<file path="src/rtl/inst_loader.sv">
// inst_loader: boot-time instruction loader sitting in front of the
// single-cycle processor's instruction memory. A big-endian byte stream
// (16-bit count header followed by 3-byte records) is assembled into 19-bit
// words and written sequentially from address 0. The processor is held
// frozen until the whole image has been loaded without error.
// Optional feature: define LOADER_CHECKSUM_EN to require one trailing
// XOR-of-body-bytes checksum byte before the load is declared done.
module inst_loader #(
    parameter int ADDR_W = 8,
    parameter int INST_W = 19
) (
    input  logic              clk,
    input  logic              rst,
    input  logic              in_valid,
    input  logic [7:0]        in_data,
    output logic              in_ready,
    output logic              imem_we,
    output logic [ADDR_W-1:0] imem_addr,
    output logic [INST_W-1:0] imem_wdata,
    output logic              cpu_hold,
    output logic              load_done,
    output logic              load_err,
    output logic [ADDR_W:0]   load_count
);

    typedef enum logic [3:0] {
        HDR_HI,
        HDR_LO,
        B0,
        B1,
        B2,
        WRITE,
        CHK,
        DONE,
        ERR
    } state_t;

    // Largest legal instruction count: the full memory depth.
    localparam logic [16:0] MAX_N = 17'(1) << ADDR_W;

    state_t            state_q;
    logic              inReady_q;
    logic              imemWe_q;
    logic [ADDR_W-1:0] imemAddr_q;
    logic [INST_W-1:0] imemWdata_q;
    logic              cpuHold_q;
    logic              loadDone_q;
    logic              loadErr_q;
    logic [ADDR_W:0]   count_q;
    logic [ADDR_W:0]   instN_q;
    logic [7:0]        hdrHi_q;
    logic [2:0]        b0_q;
    logic [7:0]        b1_q;
`ifdef LOADER_CHECKSUM_EN
    logic [7:0]        chk_q;
`endif

    logic              xfer;
    logic [16:0]       hdrN;
    logic              badLen;
    logic [ADDR_W:0]   countNext;

    // Handshake, header decode and the post-write count are shared by
    // several states, so they are computed once here.
    assign xfer      = in_valid && inReady_q;
    assign hdrN      = {1'b0, hdrHi_q, in_data};
    assign badLen    = (hdrN == 17'd0) || (hdrN > MAX_N);
    assign countNext = count_q + {{ADDR_W{1'b0}}, 1'b1};

    // Single loader FSM; every output is a register updated alongside the state.
    always_ff @(posedge clk or posedge rst) begin
        if (rst) begin
            state_q     <= HDR_HI;
            inReady_q   <= 1'b1;
            imemWe_q    <= 1'b0;
            imemAddr_q  <= '0;
            imemWdata_q <= '0;
            cpuHold_q   <= 1'b1;
            loadDone_q  <= 1'b0;
            loadErr_q   <= 1'b0;
            count_q     <= '0;
            instN_q     <= '0;
            hdrHi_q     <= '0;
            b0_q        <= '0;
            b1_q        <= '0;
`ifdef LOADER_CHECKSUM_EN
            chk_q       <= '0;
`endif
        end else begin
            imemWe_q <= 1'b0;
            case (state_q)
                HDR_HI: begin
                    if (xfer) begin
                        hdrHi_q <= in_data;
                        state_q <= HDR_LO;
                    end
                end
                HDR_LO: begin
                    if (xfer) begin
                        if (badLen) begin
                            state_q   <= ERR;
                            inReady_q <= 1'b0;
                            loadErr_q <= 1'b1;
                        end else begin
                            instN_q <= hdrN[ADDR_W:0];
                            state_q <= B0;
                        end
                    end
                end
                B0: begin
                    if (xfer) begin
                        if (in_data[7:3] != 5'd0) begin
                            state_q   <= ERR;
                            inReady_q <= 1'b0;
                            loadErr_q <= 1'b1;
                        end else begin
                            b0_q    <= in_data[2:0];
`ifdef LOADER_CHECKSUM_EN
                            chk_q   <= chk_q ^ in_data;
`endif
                            state_q <= B1;
                        end
                    end
                end
                B1: begin
                    if (xfer) begin
                        b1_q    <= in_data;
`ifdef LOADER_CHECKSUM_EN
                        chk_q   <= chk_q ^ in_data;
`endif
                        state_q <= B2;
                    end
                end
                B2: begin
                    if (xfer) begin
                        imemWe_q    <= 1'b1;
                        imemAddr_q  <= count_q[ADDR_W-1:0];
                        imemWdata_q <= {b0_q, b1_q, in_data};
`ifdef LOADER_CHECKSUM_EN
                        chk_q       <= chk_q ^ in_data;
`endif
                        inReady_q   <= 1'b0;
                        state_q     <= WRITE;
                    end
                end
                WRITE: begin
                    count_q <= countNext;
                    if (countNext == instN_q) begin
`ifdef LOADER_CHECKSUM_EN
                        state_q    <= CHK;
                        inReady_q  <= 1'b1;
`else
                        state_q    <= DONE;
                        loadDone_q <= 1'b1;
                        cpuHold_q  <= 1'b0;
`endif
                    end else begin
                        state_q   <= B0;
                        inReady_q <= 1'b1;
                    end
                end
`ifdef LOADER_CHECKSUM_EN
                CHK: begin
                    if (xfer) begin
                        inReady_q <= 1'b0;
                        if (in_data == chk_q) begin
                            state_q    <= DONE;
                            loadDone_q <= 1'b1;
                            cpuHold_q  <= 1'b0;
                        end else begin
                            state_q   <= ERR;
                            loadErr_q <= 1'b1;
                        end
                    end
                end
`endif
                DONE: begin
                    inReady_q <= 1'b0;
                end
                ERR: begin
                    inReady_q <= 1'b0;
                end
                default: begin
                    state_q   <= ERR;
                    inReady_q <= 1'b0;
                    loadErr_q <= 1'b1;
                end
            endcase
        end
    end

    assign in_ready   = inReady_q;
    assign imem_we    = imemWe_q;
    assign imem_addr  = imemAddr_q;
    assign imem_wdata = imemWdata_q;
    assign cpu_hold   = cpuHold_q;
    assign load_done  = loadDone_q;
    assign load_err   = loadErr_q;
    assign load_count = count_q;

endmodule
</file>
<file path="config.mk">
export PLATFORM = asap7
export DESIGN_NAME = inst_loader
export DESIGN_NICKNAME = d
export VERILOG_FILES = /design/src/rtl/inst_loader.sv
export SDC_FILE = /design/constraint.sdc
export NUM_CORES = 1
export LEC_CHECK = 0
export BUFFER_PORTS_ARGS = -buffer_cell BUFx2_ASAP7_75t_R
export CORE_MARGIN = 2
export CORE_UTILIZATION = 35
export CORNER = TC
export DETAILED_ROUTE_END_ITERATION = 16
export GPL_ROUTABILITY_DRIVEN = 0
export SYNTH_ARGS = -nofsm -noshare
export SYNTH_HDL_FRONTEND = slang
export SYNTH_SLANG_ARGS = --single-unit
</file>
<file path="constraint.sdc">
# times in ps, capacitances in fF
create_clock -name clk -period 539 [get_ports clk]
set_input_delay 0 -clock clk [delete_from_list [all_inputs] [get_ports clk]]
set_output_delay 0 -clock clk [all_outputs]
set_load 2 [all_outputs]
</file>
==> insert_results.sql, run 1 <==
INSERT INTO impl_metrics (metric_group, metric, value, unit) VALUES
('timing', 'final_critical_path_setup_slack', '167', 'ps'),
('place', 'port-buffer-count', '51', ''),
('clock_network', 'htreeDepth', '3', ''),
('setup_path', 'crit_type', 'reg2reg', ''),
('finish', 'final_net_count', '515', ''),
('timing', 'grt_setup_unrepaired', 'false', ''),
('clock_network', 'cts_made_buffers', '9', ''),
('drt', 'ant_nets', '0', ''),
('timing', 'timing.slew.headroom', '0.443', ''),
('yosys', 'post_synth_instance_area', '54.5', 'um2'),
('setup_path', 'cp_data_required_time', '584', 'ps'),
('timing', 'finalSetupViolCount', '0', ''),
('worst_hold_path', 'worst_hold_check_path_type', 'in2async', ''),
('power_and_ir_drop', 'power_density', '3630', 'nW/um2'),
('grt', 'grt_first_pass_wirelength', '1.70', 'mm'),
('timing', 'timing.hold.ws', '-2.27', 'ps'),
('outcome', 'violations_in_the_final_reports', 'hold timing', ''),
('grt', 'first_global_vias', '3316', ''),
('timing', 'finalClockSkew', '4.60', 'ps'),
('timing', 'timing.final.crit_share', '0.690', ''),
('finish', 'layout_cell_share_with_drive_strength_beyond_1', '0.387', ''),
('drt', 'route.detailed.drc', '0', ''),
('yosys', 'ys.warnings.count', '1', ''),
('place', 'placed_cell_area', '62.6', 'um2'),
('finish', 'antenna_cells', '0', ''),
('timing', 'max_freq', '2690', 'MHz'),
('die', 'die_area', '272', 'um2'),
('grt', 'track_usage', '0.0491', ''),
('run', 'max-cap-violations', '0', ''),
('setup_path', 'cp_max_fo', '12', ''),
('finish', 'combined_area_of_the_multi_input_logic_cells', '22.9', 'um2'),
('yosys', 'synth_sequential_area_ratio', '0.507', ''),
('grt', 'grt_start_max_net_pins', '39', ''),
('clock_network', 'cts_resizes', '0', ''),
('yosys', 'synth_cells', '364', ''),
('finish', 'ff_latch_area', '27.7', 'um2'),
('die', 'placementRows', '45', ''),
('yosys', 'post_synth_most_frequent_cells', 'DFFASRHQNx1_ASAP7_75t_R (73), OA21x2_ASAP7_75t_R (59), NAND2x1_ASAP7_75t_R (57)', ''),
('clock_network', 'path_clk_slew', '25', 'ps'),
('yosys', 'synth.most_common_cell', 'DFFASRHQNx1_ASAP7_75t_R', ''),
('timing', 'pin_slew_with_the_least_headroom_to_its_limit', '178', 'ps'),
('die', 'fp.dieW', '16.5', 'um'),
('setup_path', 'cp_data_arrival_time', '418', 'ps'),
('finish', 'share_of_the_core_filled_with_cells_in_the_final_layout', '0.439', ''),
('clock_network', 'post-cts-setup-buffers', '0', ''),
('drt', 'drt_first_pass_iters', '2', ''),
('yosys', 'synthFlopType', 'DFFASRHQNx1_ASAP7_75t_R', ''),
('clock_network', 'cts_num_sinks', '73', ''),
('yosys', 'synth_top_cell_area_share', '0.507', ''),
('clock_network', 'tritoncts', 'built', ''),
('place', 'pre_cts_slack', '174', 'ps'),
('yosys', 'ys_top_cells_by_area', 'DFFASRHQNx1_ASAP7_75t_R (51%), OA21x2_ASAP7_75t_R (11%), NAND2x1_ASAP7_75t_R (9.1%)', ''),
('clock_network', 'clock_latency', '63', 'ps'),
('yosys', 'synth.largest_area_cell', 'DFFASRHQNx1_ASAP7_75t_R', ''),
('die', 'die_h', '16.5', 'um'),
('finish', 'fillerInstances', '782', ''),
('drt', 'routed_wirelength_normalized_by_instance_count', '1.79', 'um'),
('setup_path', 'critical_path.endpoint_type', 'flop', ''),
('timing', 'totalNegativeSetupSlack', '0', 'ps'),
('drt', 'detailroute.via_count', '3586', ''),
('yosys', 'synth.distinct_cells', '33', ''),
('drt', 'route.final.wire_length', '1.07', 'mm'),
('setup_path', 'setup.worst_path.start_class', 'flop', ''),
('clock_network', 'ctsRootBufferMaster', 'BUFx4_ASAP7_75t_R', ''),
('power_and_ir_drop', 'ir_worst_vdd', '1.00', 'mV'),
('yosys', 'post_synth.cell_area_avg', '0.150', 'um2'),
('power_and_ir_drop', 'leakage', '0.0567', 'uW'),
('die', 'initial_utilization', '0.361', ''),
('clock_network', 'max-clock-path-buffers', '2', ''),
('die', 'floorplan.core_area', '151', 'um2'),
('place', 'detailed_place_hpwl', '757', 'um'),
('finish', 'stdcell_area', '66.3', 'um2'),
('yosys', 'async_flop_share', '1.00', ''),
('timing', 'post-route-min-period', '372', 'ps'),
('drt', 'initialDrtViolationCount', '96', ''),
('grt', 'grt-ovfl-total', '0', ''),
('yosys', 'synth_seq_cells', '73', ''),
('drt', 'viasPerCell', '5.99', ''),
('outcome', 'run_status', 'finished, violations left', ''),
('die', 'ios', '52', ''),
('timing', 'finalMaxSlewViolations', '0', ''),
('finish', 'flow.area_growth_from_synthesis', '21.5', '%'),
('timing', 'final-hold-violation-count', '2', '');
## state kept, by name (all words and copies together), names as in the netlist
register and count:
imem_we 1, imem_wdata 19, instN_q 9, state_q 4, load_count 9, hdrHi_q 8, imem_addr 8, load_done 1
cpu_hold 1, in_ready 1, load_err 1, b0_q 3, b1_q 8
## stage by stage
step	power [uW]	hold slack [ps]	instances
6_report	240	-2.27	599
5_1_grt	249	0.820	599
4_1_cts	243	0.0173	598
3_5_place_dp	126	36.4	559
3_3_place_gp	125	36.3	559
2_1_floorplan	122	10.7	436
## metal layers
layer,wire [um],GRT usage
M2,410,0.111
M3,540,0.0992
M4,78,0.0112
M5,42,0.0173
M6,0,0
M7,0,0
## cell usage in the layout (no fill, tap or decap), types with 3 or more instances in the layout
cell type,instances
OR2x2_ASAP7_75t_R,10
TIEHIx1_ASAP7_75t_R,73
AND2x2_ASAP7_75t_R,6
INVx1_ASAP7_75t_R,50
OR4x1_ASAP7_75t_R,7
DFFASRHQNx1_ASAP7_75t_R,73
XNOR2x2_ASAP7_75t_R,14
XOR2x2_ASAP7_75t_R,5
NOR2x1_ASAP7_75t_R,9
OA211x2_ASAP7_75t_R,3
BUFx2_ASAP7_75t_R,77
OR5x1_ASAP7_75t_R,5
NAND2x1_ASAP7_75t_R,57
OR3x1_ASAP7_75t_R,8
AND3x1_ASAP7_75t_R,4
AO21x1_ASAP7_75t_R,7
BUFx4_ASAP7_75t_R,9
OA21x2_ASAP7_75t_R,59
BUFx3_ASAP7_75t_R,3
OAI21x1_ASAP7_75t_R,6
AOI21x1_ASAP7_75t_R,3
BUFx10_ASAP7_75t_R,3
## area by class of cell
type                    instances  share of cell area
inverters                      51              0.0339
well taps                      90              0.0396
flip-flops and latches         73               0.418
clock inverters                 2             0.00308
tie cells                      73              0.0482
clock buffers                  14              0.0253
multi-input cells             218               0.346
repair buffers                 78              0.0865
## power by group
group / internal [uW] / leakage (uW) / total (uW) / switching, uW
clock network: 59.1 / 0.00239 / 115 / 56.4
registers: 112 / 0.0128 / 112 / 0
logic: 3.39 / 0.0415 / 13.2 / 9.73
total: 174 / 0.0567 / 240 / 66.1
## logic make-up after synthesis
| logic type | after synthesis | synth area share |
|---|---|---|
| AOI/OAI and AO/OA | 87 | 0.173 |
| other | 1 | 0.000802 |
| and+or+nand+nor | 111 | 0.188 |
| xor gates and xnor gates | 20 | 0.0591 |
| buffers and inverters | 72 | 0.0719 |
| DFF | 73 | 0.507 |
## worst max-delay path, stage by stage (launching register included)
cell and delay (ps):
DFFASRHQNx1_ASAP7_75t_R 98, INVx1_ASAP7_75t_R 46, OR5x1_ASAP7_75t_R 52, OR5x1_ASAP7_75t_R 39
OR5x1_ASAP7_75t_R 71, NAND2x1_ASAP7_75t_R 23, AO21x2_ASAP7_75t_R 24
## final timing paths
check | slack, ps | from | to | cells past startpoint
worst max-delay path | 167 | state_q[1] | in_ready | 6
worst min-delay path | -2 | rst | imem_wdata[8] | 4
worst max register to register | 167 | state_q[1] | in_ready | 6
worst min register to register | 56 | load_err | load_err | 1
max in group asynchronous | 400 | rst | state_q[1] | 5
min in group clk | 2 | in_data[3] | b1_q[3] | 4
## what timing repair did
item                       4_1_cts  5_1_grt
hold buffers                    23        1
setup endpoints to repair        0        0
hold endpoints to repair        72        2
No activity file was read; power rests on OpenSTA's default activity.
==> inputs of run 2 (changes only) <==
- clock period: 539 -> 336 ps (I/O delays scaled with it)
==> insert_results.sql, run 2 (same netlist as run 1, synthesis figures left out) <==
INSERT INTO impl_metrics (metric_group, metric, value, unit) VALUES
('outcome', 'run_status', 'complete, no violations', ''),
('timing', 'timing.slew.headroom', '0.532', ''),
('finish', 'layout_cell_share_with_drive_strength_beyond_1', '0.416', ''),
('finish', 'final_net_count', '541', ''),
('die', 'initial_utilization', '0.361', ''),
('timing', 'grt_setup_unrepaired', 'true', ''),
('drt', 'drt_first_pass_iters', '3', ''),
('grt', 'track_usage', '0.0511', ''),
('timing', 'finalSetupViolCount', '0', ''),
('run', 'max-cap-violations', '0', ''),
('die', 'die_area', '272', 'um2'),
('die', 'floorplan.core_area', '151', 'um2'),
('drt', 'route.final.wire_length', '1.11', 'mm'),
('die', 'ios', '52', ''),
('die', 'die_h', '16.5', 'um'),
('drt', 'route.detailed.drc', '0', ''),
('setup_path', 'setup.worst_path.start_class', 'flop', ''),
('finish', 'flow.area_growth_from_synthesis', '24.9', '%'),
('power_and_ir_drop', 'ir_worst_vdd', '1.81', 'mV'),
('clock_network', 'cts_num_sinks', '73', ''),
('drt', 'initialDrtViolationCount', '68', ''),
('setup_path', 'cp_data_required_time', '379', 'ps'),
('drt', 'detailroute.via_count', '3758', ''),
('clock_network', 'path_clk_slew', '23', 'ps'),
('grt', 'grt-ovfl-total', '0', ''),
('grt', 'first_global_vias', '3473', ''),
('die', 'fp.dieW', '16.5', 'um'),
('finish', 'layout_commonest_cell', 'BUFx2_ASAP7_75t_R', ''),
('clock_network', 'clock_latency', '63', 'ps'),
('drt', 'routed_wirelength_normalized_by_instance_count', '1.78', 'um'),
('timing', 'timing.hold.ws', '3.54', 'ps'),
('finish', 'stdcell_area', '68.1', 'um2'),
('power_and_ir_drop', 'leakage', '0.0609', 'uW'),
('setup_path', 'cp_slowest_stage_delay', '76', 'ps'),
('clock_network', 'tritoncts', 'built', ''),
('timing', 'pin_slew_with_the_least_headroom_to_its_limit', '150', 'ps'),
('setup_path', 'crit_type', 'reg2reg', ''),
('setup_path', 'crit_path_top_delay_cell', 'DFFASRHQNx1_ASAP7_75t_R', ''),
('setup_path', 'cp_data_arrival_time', '374', 'ps'),
('finish', 'share_of_the_core_filled_with_cells_in_the_final_layout', '0.451', ''),
('clock_network', 'max-clock-path-buffers', '2', ''),
('die', 'placementRows', '45', ''),
('power_and_ir_drop', 'power_density', '5300', 'nW/um2'),
('drt', 'ant_nets', '0', ''),
('setup_path', 'critical_path.endpoint_type', 'flop', ''),
('worst_hold_path', 'worst_hold_check_path_type', 'in2reg', ''),
('place', 'placed_cell_area', '64.3', 'um2'),
('setup_path', 'cp_max_fo', '5', ''),
('timing', 'max_freq', '3020', 'MHz'),
('place', 'detailed_place_hpwl', '788', 'um'),
('clock_network', 'cts_resizes', '0', ''),
('finish', 'antenna_cells', '0', ''),
('timing', 'post-route-min-period', '331', 'ps'),
('clock_network', 'htreeDepth', '3', ''),
('timing', 'finalClockSkew', '4.02', 'ps'),
('place', 'port-buffer-count', '51', ''),
('clock_network', 'ctsRootBufferMaster', 'BUFx4_ASAP7_75t_R', ''),
('power_and_ir_drop', 'power.total', '361', 'uW'),
('clock_network', 'cts_made_buffers', '9', ''),
('finish', 'final_cell_mix', 'BUFx2_ASAP7_75t_R (80), DFFASRHQNx1_ASAP7_75t_R (73), TIEHIx1_ASAP7_75t_R (73)', ''),
('grt', 'grt_first_pass_wirelength', '1.77', 'mm'),
('timing', 'final-hold-violation-count', '0', ''),
('grt', 'grt_start_max_net_pins', '32', ''),
('drt', 'viasPerCell', '6.02', ''),
('timing', 'timing.final.crit_share', '0.986', ''),
('finish', 'max_ffs_per_register', '19', ''),
('setup_path', 'timing.critical_path.cells', 'OR4x1 > OA211x2 > OR3x1 > OR5x1 > BUFx3 > AOI221x1', ''),
('timing', 'finalMaxSlewViolations', '0', '');
==> run 2: path summary, 6_finish.rpt <==
path                                from    endpoint  slack [ps]  cells after the start
min in group asynchronous            rst   load_done           9                      6
max reg2reg                load_count[2]  state_q[2]           5                      6
min                           in_data[6]     b1_q[6]           4                      4
min reg2reg                     load_err    load_err          55                      1
max in group asynchronous            rst  state_q[3]         242                      7
max                        load_count[2]  state_q[2]           5                      6
==> run 2: timing repair <==
action,in CTS,in global routing
hold endpoints to repair,63,3
setup endpoints to repair,2,2
pin swaps,1,1
hold buffers,26,2
setup buffers,0,3
==> run 2: final cells by class <==
class                   instances  area, um2
fillers                       795       82.8
inverters                      51       2.25
multi-input cells             218       22.9
tie cells                      73       3.19
well taps                      90       2.62
clock inverters                 4      0.335
flip-flops and latches         73       27.7
repair buffers                104       7.95
clock buffers                  11       1.20
==> run 2: per-stage QoR <==
step,worst slack (ps),TNS (ps),cells
after floorplan,2.56,0,436
after global placement,2.49,0,578
after detailed placement,-2.44,-3.58,578
after CTS,1.85,0,619
after global routing,-1.23,-1.23,624
final,4.84,0,624
==> run 2: report_power, final <==
| group | internal [uW] | total [uW] | switching (uW) |
|---|---|---|---|
| clock network | 69.1 | 160 | 90.4 |
| logic | 6.25 | 22.3 | 16.0 |
| registers | 179 | 179 | 0 |
==> run 2: critical path: cells and delay by family (launching register included) <==
kind	cells	cell delay, ps
AOI/OAI and AO/OA	2	52
buffers and inverters	1	29
and+or+nand+nor	3	152
DFF	1	76
==> run 2: per-layer routing <==
| metal | wire length (um) | global-route usage | vias to the layer above | part of all wire |
|---|---|---|---|---|
| M3 | 549 | 0.102 | 155 | 0.50 |
| M4 | 69 | 0.0129 | 40 | 0.062 |
| M5 | 47 | 0.0176 | 0 | 0.042 |
| M7 | 0 | 0 | - | 0 |
| M2 | 441 | 0.116 | 2135 | 0.40 |
| M1 | - | - | 1428 | - |
| M6 | 0 | 0 | 0 | 0 |
